==> src/rtl/pll_ctrl_pkg.sv <==
`default_nettype none
// ============================================================================
// Module   : pll_ctrl_pkg
// Brief    : State encoding, state enum and elaboration helpers for pll_ctrl.
// Revision : 1.0
// ============================================================================
package pll_ctrl_pkg;

    localparam logic [2:0] c_st_reset_hold = 3'd0;
    localparam logic [2:0] c_st_wait_lock  = 3'd1;
    localparam logic [2:0] c_st_stable     = 3'd2;
    localparam logic [2:0] c_st_run        = 3'd3;
    localparam logic [2:0] c_st_delay_upd  = 3'd4;
    localparam logic [2:0] c_st_fault      = 3'd5;

    typedef enum logic [2:0] {
        RESET_HOLD = c_st_reset_hold,
        WAIT_LOCK  = c_st_wait_lock,
        STABLE     = c_st_stable,
        RUN        = c_st_run,
        DELAY_UPD  = c_st_delay_upd,
        FAULT      = c_st_fault
    } pll_state_t;

    function automatic int clog2(input int value);
        int width;
        width = 0;
        while ((1 << width) < value) width++;
        return width;
    endfunction

    function automatic int max2(input int a, input int b);
        return (a > b) ? a : b;
    endfunction

endpackage
`default_nettype wire

==> src/rtl/pll_ctrl_sync_2ff.sv <==
`default_nettype none
// ============================================================================
// Module   : sync_2ff
// Brief    : Two-flop single-bit synchronizer, cleared by synchronous reset.
// Revision : 1.0
// ============================================================================
module sync_2ff (
    input  logic clk,
    input  logic rst,
    input  logic i_d,
    output logic o_q
);
    logic r_meta;
    logic r_sync;

    always_ff @(posedge clk) begin
        if (rst) begin
            r_meta <= 1'b0;
            r_sync <= 1'b0;
        end else begin
            r_meta <= i_d;
            r_sync <= r_meta;
        end
    end

    assign o_q = r_sync;

endmodule
`default_nettype wire

==> src/rtl/pll_ctrl.sv <==
`default_nettype none
// ============================================================================
// Module   : pll_ctrl
// Brief    : iCE40 PLL bring-up, lock qualification and dynamic-delay control.
//            Define PLL_CTRL_AUTORESTART_EN to re-run bring-up on lock loss
//            instead of latching FAULT.
// Revision : 1.0
// ============================================================================
module pll_ctrl
    import pll_ctrl_pkg::*;
#(
    parameter int RST_CYCLES    = 16,
    parameter int LOCK_TIMEOUT  = 4096,
    parameter int STABLE_CYCLES = 64,
    parameter int DELAY_SETTLE  = 8,
    parameter int MAX_RETRIES   = 3
) (
    input  logic       clk,
    input  logic       rst,
    input  logic       pll_lock,
    output logic       pll_resetb,
    output logic       pll_bypass,
    output logic [7:0] pll_dynamicdelay,
    input  logic       delay_req,
    input  logic [7:0] delay_val,
    output logic       delay_ack,
    output logic       sys_rst,
    output logic       ready,
    output logic       fault,
    output logic [1:0] retries,
    output logic [2:0] state
);
    localparam int c_cnt_max = max2(max2(LOCK_TIMEOUT, STABLE_CYCLES),
                                    max2(RST_CYCLES, DELAY_SETTLE));
    localparam int c_cnt_w   = (clog2(c_cnt_max) < 1) ? 1 : clog2(c_cnt_max);

    localparam logic [c_cnt_w-1:0] c_rst_last    = c_cnt_w'(RST_CYCLES - 1);
    localparam logic [c_cnt_w-1:0] c_tmo_last    = c_cnt_w'(LOCK_TIMEOUT - 1);
    localparam logic [c_cnt_w-1:0] c_stable_last = c_cnt_w'(STABLE_CYCLES - 1);
    localparam logic [c_cnt_w-1:0] c_settle_last = c_cnt_w'(DELAY_SETTLE - 1);
    localparam logic [1:0]         c_max_retries = 2'(MAX_RETRIES);

`ifdef PLL_CTRL_AUTORESTART_EN
    localparam pll_state_t c_loss_state = RESET_HOLD;
`else
    localparam pll_state_t c_loss_state = FAULT;
`endif

    pll_state_t         r_state,   w_state_nxt;
    logic [c_cnt_w-1:0] r_cnt,     w_cnt_nxt,  w_cnt_inc;
    logic [1:0]         r_retries, w_retries_nxt;
    logic [7:0]         r_dly,     w_dly_nxt;
    logic               r_resetb,  w_resetb_nxt;
    logic               r_ack,     w_ack_nxt;
    logic               r_sysrst,  w_sysrst_nxt;
    logic               r_ready,   w_ready_nxt;
    logic               r_fault,   w_fault_nxt;
    logic               w_lock;

    sync_2ff u_lock_sync (
        .clk (clk),
        .rst (rst),
        .i_d (pll_lock),
        .o_q (w_lock)
    );

    assign w_cnt_inc = (r_cnt == '1) ? r_cnt : r_cnt + 1'b1;

    always_ff @(posedge clk) begin
        if (rst) begin
            r_state   <= RESET_HOLD;
            r_cnt     <= '0;
            r_retries <= '0;
            r_dly     <= '0;
            r_resetb  <= 1'b0;
            r_ack     <= 1'b0;
            r_sysrst  <= 1'b1;
            r_ready   <= 1'b0;
            r_fault   <= 1'b0;
        end else begin
            r_state   <= w_state_nxt;
            r_cnt     <= w_cnt_nxt;
            r_retries <= w_retries_nxt;
            r_dly     <= w_dly_nxt;
            r_resetb  <= w_resetb_nxt;
            r_ack     <= w_ack_nxt;
            r_sysrst  <= w_sysrst_nxt;
            r_ready   <= w_ready_nxt;
            r_fault   <= w_fault_nxt;
        end
    end

    always_comb begin
        w_state_nxt   = r_state;
        w_cnt_nxt     = w_cnt_inc;
        w_retries_nxt = r_retries;
        case (r_state)
            RESET_HOLD: begin
                if (r_cnt == c_rst_last) begin
                    w_state_nxt = WAIT_LOCK;
                    w_cnt_nxt   = '0;
                end
            end
            WAIT_LOCK: begin
                if (w_lock) begin
                    w_state_nxt = STABLE;
                    w_cnt_nxt   = '0;
                end else if (r_cnt == c_tmo_last) begin
                    w_retries_nxt = r_retries + 2'd1;
                    w_state_nxt   = (w_retries_nxt == c_max_retries) ? FAULT : RESET_HOLD;
                    w_cnt_nxt     = '0;
                end
            end
            STABLE: begin
                if (!w_lock) begin
                    w_state_nxt = WAIT_LOCK;
                    w_cnt_nxt   = '0;
                end else if (r_cnt == c_stable_last) begin
                    w_state_nxt   = RUN;
                    w_cnt_nxt     = '0;
                    w_retries_nxt = '0;
                end
            end
            RUN: begin
                w_cnt_nxt = '0;
                // A request still high during its own ack cycle is the old one.
                if (!w_lock) begin
                    w_state_nxt = c_loss_state;
                end else if (delay_req && !r_ack) begin
                    w_state_nxt = DELAY_UPD;
                end
            end
            DELAY_UPD: begin
                if (!w_lock) begin
                    w_state_nxt = c_loss_state;
                    w_cnt_nxt   = '0;
                end else if (r_cnt == c_settle_last) begin
                    w_state_nxt = RUN;
                    w_cnt_nxt   = '0;
                end
            end
            FAULT: begin
                w_cnt_nxt = '0;
            end
            default: begin
                w_state_nxt = RESET_HOLD;
                w_cnt_nxt   = '0;
            end
        endcase
    end

    // Outputs are decoded from the next state so they change on the same
    // edge as the state register.
    always_comb begin
        w_resetb_nxt = !((w_state_nxt == RESET_HOLD) || (w_state_nxt == FAULT));
        w_sysrst_nxt = !((w_state_nxt == RUN) || (w_state_nxt == DELAY_UPD));
        w_ready_nxt  = (w_state_nxt == RUN);
        w_fault_nxt  = (w_state_nxt == FAULT);
        w_ack_nxt    = (r_state == DELAY_UPD) && (w_state_nxt == RUN);
        w_dly_nxt    = ((r_state == RUN) && (w_state_nxt == DELAY_UPD)) ? delay_val : r_dly;
    end

    assign pll_resetb       = r_resetb;
    assign pll_bypass       = 1'b0;
    assign pll_dynamicdelay = r_dly;
    assign delay_ack        = r_ack;
    assign sys_rst          = r_sysrst;
    assign ready            = r_ready;
    assign fault            = r_fault;
    assign retries          = r_retries;
    assign state            = r_state;

endmodule
`default_nettype wire

==> config.mk <==
export PLATFORM = ihp-sg13g2
export DESIGN_NAME = pll_ctrl
export DESIGN_NICKNAME = d
export VERILOG_FILES = /design/src/rtl/pll_ctrl_pkg.sv /design/src/rtl/pll_ctrl_sync_2ff.sv /design/src/rtl/pll_ctrl.sv
export SDC_FILE = /design/constraint.sdc
export NUM_CORES = 1
export LEC_CHECK = 0
export BUFFER_PORTS_ARGS = -buffer_cell sg13g2_buf_2
export CAP_MARGIN = 20
export CORE_MARGIN = 35
export CORE_UTILIZATION = 51
export DETAILED_ROUTE_END_ITERATION = 10
export PLACE_DENSITY = 0.77
export SYNTH_ARGS = -nofsm -noshare
export SYNTH_HDL_FRONTEND = slang
export SYNTH_SLANG_ARGS = --single-unit
==> constraint.sdc <==
create_clock -name clk -period 1.45 [get_ports clk]
set_clock_uncertainty 0.2 [all_clocks]
set_input_delay 0.145 -clock clk [delete_from_list [all_inputs] [get_ports clk]]
set_output_delay 0.145 -clock clk [all_outputs]
set_load 0.005 [all_outputs]
==> results of run 1 <==
## worst min path at each step
stage	from	end	slack [ns]	cells after the start
floorplan	pll_lock	u_lock_sync.r_meta	0.04	1
finish	u_lock_sync.r_meta	u_lock_sync.o_q	0.06	1
CTS	u_lock_sync.r_meta	u_lock_sync.o_q	0.06	1
detailed placement	u_lock_sync.r_meta	u_lock_sync.o_q	0.05	1
global placement	u_lock_sync.r_meta	u_lock_sync.o_q	0.05	1
global route	u_lock_sync.r_meta	u_lock_sync.o_q	0.07	1
## report_power, final
group          switching [mW]  total [mW]  internal, mW
clock                   0.227       0.508         0.281
combinational          0.0369      0.0724        0.0354
sequential            0.00465        1.20          1.20
## cell type report
class / count / area [um^2]
Clock buffer: 16 / 181
Fill cell: 275 / 1620
Inverter: 5 / 27.2
Multi-Input combinational cell: 154 / 1550
Sequential cell: 32 / 1580
Tie cell: 33 / 240
Timing Repair Buffer: 88 / 820
## registers in the layout, summed over array words and instances (netlist names)
signal,flops
sys_rst,1
u_lock_sync.r_meta,1
ready,1
r_cnt,12
delay_ack,1
u_lock_sync.o_q,1
state,3
pll_dynamicdelay,8
fault,1
pll_resetb,1
retries,2
## critical path, delay by kind of cell, from the launching register on
family,cells,cell delay (ns)
simple gates,5,0.76
flops,1,0.21
buf+inv,1,0.13
compound gates,1,0.09
## layout by cell type, fill, tap and decap left out, drive strengths merged, types with 7 or more instances in the layout
cell type / count
nand2b: 13
o21ai: 16
nand4: 7
dlygate4sd3: 10
a21oi: 29
nor2: 17
nor3: 9
dfrbpq: 32
nand2: 20
tiehi: 32
buf: 94
nor2b: 8
## synth_stat cells, types with 4 or more instances
master | n | area share
inv_1 | 5 | 0.0084
nor3_1 | 9 | 0.025
nor4_2 | 4 | 0.027
or2_1 | 4 | 0.011
nor2_1 | 17 | 0.038
xor2_1 | 4 | 0.018
nand2_1 | 20 | 0.045
nand2b_1 | 13 | 0.036
dfrbpq_1 | 32 | 0.48
nand4_1 | 7 | 0.023
a21oi_1 | 28 | 0.078
nor2b_1 | 8 | 0.022
o21ai_1 | 16 | 0.045
## cell families (layout without fill, tap and decap cells)
family | after synthesis | count (layout) | share of synthesized area
compound gates | 51 | 51 | 0.150
flops | 32 | 32 | 0.482
buf+inv | 15 | 109 | 0.0530
simple gates | 96 | 96 | 0.279
other cells | 2 | 33 | 0.00447
xor+xnor | 7 | 7 | 0.0313
## routing by layer
| layer | track usage | vias up |
|---|---|---|
| Metal1 | - | 941 |
| Metal4 | 0.00201 | 0 |
| Metal2 | 0.110 | 802 |
| Metal3 | 0.0676 | 62 |
| Metal5 | 0 | - |
## repair_timing
item / CTS / global route
resized for setup: 9 / 9
hold endpoints to repair: 16 / 0
setup buffers: 7 / 5
pin swaps: 8 / 10
cloned: 0 / 0
endpoints found under the setup margin: 11 / 26
hold buffers: 10 / 0
## per-stage QoR
stage	utilization	power, mW	setup slack (ns)	TNS (ns)	hold slack [ns]
floorplan	-	1.25	0.00903	0	0.0351
finish	0.730	1.78	-0.0568	-0.193	0.0609
global route	0.730	1.84	-0.145	-1.43	0.0672
CTS	0.720	1.80	-0.0248	-0.0266	0.0626
global placement	0.648	1.27	0.00777	0	0.0500
detailed placement	0.648	1.27	-0.0477	-0.187	0.0521
==> flow_summary_export.csv, run 1 <==
group,metric,value,unit
outcome,status,"complete, but fails checks",
outcome,violations,"negative setup slack",
route,top_layer,"Metal4",
layout,num-nets-final,335,
yosys,synth_seq_cells,32,
route,drc,0,
critical_path,r2r_end,"pll_resetb",
critical_path,crit_path_max_fanout,4,
timing,clock.fmax,0.664,GHz
route,routedLengthmetal2,3.89,mm
global_route,grt_pass1_vias,1787,
timing,fin_ws,-0.0568,ns
yosys,seq_area_frac_synth,0.482,
yosys,ys_types,33,
cts,numCtsBuffers,9,
yosys,netlist_instances,203,
route,dr_wl_metal3,3.03,mm
power,powerDensity,405,nW/um^2
critical_path,required,1.37,ns
layout,area_delta_synth_final,35.4,%
timing,fin_crit_sh,1.04,
critical_path,path_class,"reg2reg",
critical_path,cp.arrival,1.42,ns
route,wl_metal4,303,um
global_route,grt_pass1_wl,10.8,mm
layout,antenna_cells,0,
floorplan,core-area,6020,um^2
critical_path,path_cells,"nand4_1 -> buf_2 -> nor3_2 -> a21oi_2 -> nor4_2 -> nand4_1 -> and3_1",
critical_path,endpoint_kind,"flop",
floorplan,tapCellCount,0,
timing,tightestPinTransition,0.258,ns
critical_path,crit_top_cell,"nand4_1",
placement,io_buffer_count,29,
yosys,synthFlopType,"dfrbpq_1",
timing,setup_viol,9,
cts,cts.sink_count,32,
route,wirelength,7.23,mm
yosys,yosys_warnings,1,
floorplan,io_pins,31,
yosys,netlist_area,3250,um^2
cts,cts_tree,"done",
timing,slew-limit-headroom,0.897,
layout,fin_area,4400,um^2
global_route,grt_usage,0.0438,
route,detail-route-antenna-nets,0,
route,dr.first_iter.drc_count,163,
yosys,postSynthAreaPerCell,16.0,um^2
critical_path,worstSetupEndpoint,"pll_resetb",
route,via_count,1805,
job,drv_cap,0,
critical_path,start_kind,"flop",
floorplan,rows,20,
placement,globalplace.congestion,0.498,
global_route,grt_max_degree,9,
critical_path,cp-startpoint,"r_cnt[4]",
floorplan,die_area,22400,um^2
global_route,overflow,0,
critical_path,r2r_cells,7,
placement,dpl_cell_area,3900,um^2
critical_path,timing.rr.start,"r_cnt[4]",
floorplan,die_x,150,um
layout,final_cell_count_no_fill,328,
global_route,grt_antenna_before_repair,0,
timing,fanout_violations,0,
route,firstDrtPassIters,4,
cts,clockBufferDepth,2,
worst_hold_path,hold_class,"reg2reg",
cts,clk_pin_slew,0.05,ns
timing,slew_violations,0,
route,viasPerCell,5.50,
placement,place_inst,291,
critical_path,r2r_setup_slack,-0.06,ns
timing,rsz0062_at_grt,"yes",
placement,hpwlAfterDp,5.46,mm
critical_path,cp_slowest_cell,"dfrbpq_2",
floorplan,die_h,150,um
cts,clk_latency,0.23,ns
critical_path,cp_slowest_stage_delay,0.21,ns
cts,h-tree-depth,3,
power,p_leak,129,nW
layout,drive_gt1_frac,0.226,
floorplan,initial_core_util,0.539,
power,ir_drop,0.00553,V
cts,cts_root_buffer,"buf_4",
timing,post-route-min-period,1.51,ns
timing,final_hold_viol_count,0,
route,wl_per_cell,22.0,um
No activity file was read; power rests on OpenSTA's default activity.
==> inputs of run 2 (changes only) <==
--- a/config.mk
+++ b/config.mk
@@ -7,7 +7,6 @@
 export LEC_CHECK = 0
 export BUFFER_PORTS_ARGS = -buffer_cell sg13g2_buf_2
 export CAP_MARGIN = 20
-export CORE_MARGIN = 35
 export CORE_UTILIZATION = 51
 export DETAILED_ROUTE_END_ITERATION = 10
 export PLACE_DENSITY = 0.77
==> run 2 against run 1 <==
First-iteration DRC count decreased by 2.5%. The flow still finishes with violations (negative setup slack). Clock power decreased by 2%. Global-route usage up 3.0 points. Sequential power barely moved. Sequential share of layout area is 0.91 points lower. Utilization rose by 2.4 points. Routed wire length decreased by 5.9%. Register-to-register slack barely moved. Worst hold slack improved by 0.0026 ns. Critical path depth fell by 1. Non-clock buffer count rose by 9. Final cell count rose by 2.7%.
==> flow_summary_export.csv, run 2 (synthesized netlist as in run 1, its figures left out) <==
group,metric,value,unit
outcome,status,"complete, but fails checks",
outcome,violations,"negative setup slack",
cts,h-tree-depth,3,
critical_path,crit_path_max_fanout,5,
cts,clk_pin_slew,0.04,ns
critical_path,cpLargestDelayFamily,"simple AND/OR/NAND/NOR gates",
cts,numCtsBuffers,9,
floorplan,rows,20,
route,wirelength,6.80,mm
route,routedLengthmetal2,3.76,mm
route,detail-route-antenna-nets,0,
critical_path,crit_buf_inv,0,
timing,slew-limit-headroom,0.913,
global_route,overflow,0,
global_route,grt_pass1_wl,10.6,mm
route,drc,0,
critical_path,cp_slowest_stage_delay,0.24,ns
route,top_layer,"Metal4",
worst_hold_path,hold_path.startpoint,"u_lock_sync.r_meta",
layout,final_cell_count_no_fill,337,
placement,place_inst,301,
placement,hpwlAfterDp,4.91,mm
critical_path,endpoint_kind,"flop",
route,dr.first_iter.drc_count,159,
route,wl_per_cell,20.2,um
cts,cts_tree,"done",
timing,holdWs,0.0636,ns
job,drv_cap,0,
layout,final_common_cell,"buf_1",
timing,fin_ws,-0.0489,ns
layout,final_cell_mix,"buf_1, buf_2, tiehi",
placement,globalplace.congestion,0.501,
layout,largest_reg_flops,12,
layout,drive_gt1_frac,0.231,
layout,fillers,261,
placement,dp_slack,-0.0524,ns
global_route,grt_usage,0.0734,
timing,rsz0062_at_grt,"yes",
route,wl_metal4,309,um
floorplan,die_area,13200,um^2
cts,cts_root_buffer,"buf_4",
layout,antenna_cells,0,
critical_path,timing.rr.start,"r_cnt[5]",
power,powerDensity,393,nW/um^2
timing,setup_viol,4,
layout,regMostFlops,"r_cnt",
floorplan,die_x,115,um
timing,final_hold_viol_count,0,
layout,utilization,0.755,
critical_path,path_class,"reg2reg",
timing,slew_violations,0,
placement,dpl_cell_area,3980,um^2
worst_hold_path,hold_class,"reg2reg",
timing,tightestPinTransition,0.217,ns
global_route,grt_pass1_vias,1817,
power,p_total,1.78,mW
floorplan,tapCellCount,0,
route,via_count,1826,
timing,post-route-min-period,1.50,ns
cts,cts.sink_count,32,
placement,io_buffer_count,29,
critical_path,r2r_setup_slack,-0.05,ns
floorplan,io_pins,31,
critical_path,r2r_cells,6,
layout,num-nets-final,344,
timing,setup-tns-final,-0.112,ns
floorplan,initial_core_util,0.543,
critical_path,cp_slowest_cell,"dfrbpq_1",
timing,fin_crit_sh,1.03,
timing,clock.fmax,0.667,GHz
cts,clk_latency,0.22,ns
route,dr_wl_metal3,2.73,mm
global_route,grt_antenna_before_repair,0,
critical_path,start_kind,"flop",
critical_path,crit_top_cell,"nand4_1",
global_route,grt_max_degree,9,
timing,fanout_violations,0,
power,p_leak,122,nW
route,firstDrtPassIters,4,
critical_path,path_cells,"nand4_1 -> nor3_2 -> a21oi_2 -> nor4_2 -> nand4_1 -> and3_1",
layout,area_delta_synth_final,39.1,%
critical_path,required,1.36,ns
route,viasPerCell,5.42,
critical_path,cp.arrival,1.41,ns
worst_hold_path,whs_path_depth,1,
power,ir_drop,0.00414,V
critical_path,r2r_end,"pll_resetb",
worst_hold_path,whs_endpoint,"u_lock_sync.o_q",
floorplan,die_h,115,um
layout,fin_area,4520,um^2
cts,clockBufferDepth,2,
floorplan,core-area,5990,um^2
run 2: cell types whose count changed in the layout (fill, tap and decap cells not counted):
cell,previous run,this run
a21oi_1,24,22
or2_2,2,1
dfrbpq_1,27,26
nand2_1,18,16
nor2b_2,1,0
or2_1,3,4
buf_4,12,11
buf_1,44,52
a21oi_2,5,7
buf_8,0,3
nor2b_1,7,8
nand2_2,2,4
buf_2,38,37
dfrbpq_2,5,6
run 2: routing by layer:
layer,GRT usage,vias up
Metal5,0,-
Metal4,0,0
Metal3,0.113,61
Metal2,0.189,802
Metal1,-,963
run 2: area by class of cell:
type / instances / area, um^2 / area share
Timing Repair Buffer: 97 / 925 / 0.205
Tie cell: 33 / 240 / 0.0530
Clock buffer: 16 / 181 / 0.0401
Multi-Input combinational cell: 154 / 1570 / 0.347
Inverter: 5 / 27.2 / 0.00602
Sequential cell: 32 / 1580 / 0.349
run 2: repair_timing:
item / CTS / global route
setup buffers: 2 / 9
pin swaps: 3 / 27
hold endpoints to repair: 11 / 0
gates resized for setup: 3 / 23
endpoints found under the setup margin: 9 / 26
hold buffers: 10 / 0
run 2: worst register-to-register path: stages (launching register included):
cell	delay, ns
dfrbpq_1	0.24
nand4_1	0.20
nor3_2	0.17
a21oi_2	0.10
nor4_2	0.24
nand4_1	0.15
and3_1	0.10
run 2: power breakdown:
| group | switching (mW) | internal (mW) | total, mW |
|---|---|---|---|
| Sequential | 0.00322 | 1.20 | 1.20 |
| Combinational | 0.0399 | 0.0363 | 0.0763 |
| Clock | 0.217 | 0.281 | 0.498 |
| Total | 0.260 | 1.52 | 1.78 |
run 2: how the worst max path moves through the flow:
stage	start	end	slack, ns	cells past startpoint
after floorplan	r_cnt[0]	pll_resetb	0.009	7
after global placement	r_cnt[3]	pll_resetb	-0.03	7
after detailed placement	r_cnt[3]	pll_resetb	-0.05	7
after CTS	r_cnt[3]	pll_resetb	-0.007	7
after global routing	r_cnt[1]	pll_resetb	-0.13	7
final	r_cnt[5]	pll_resetb	-0.05	6
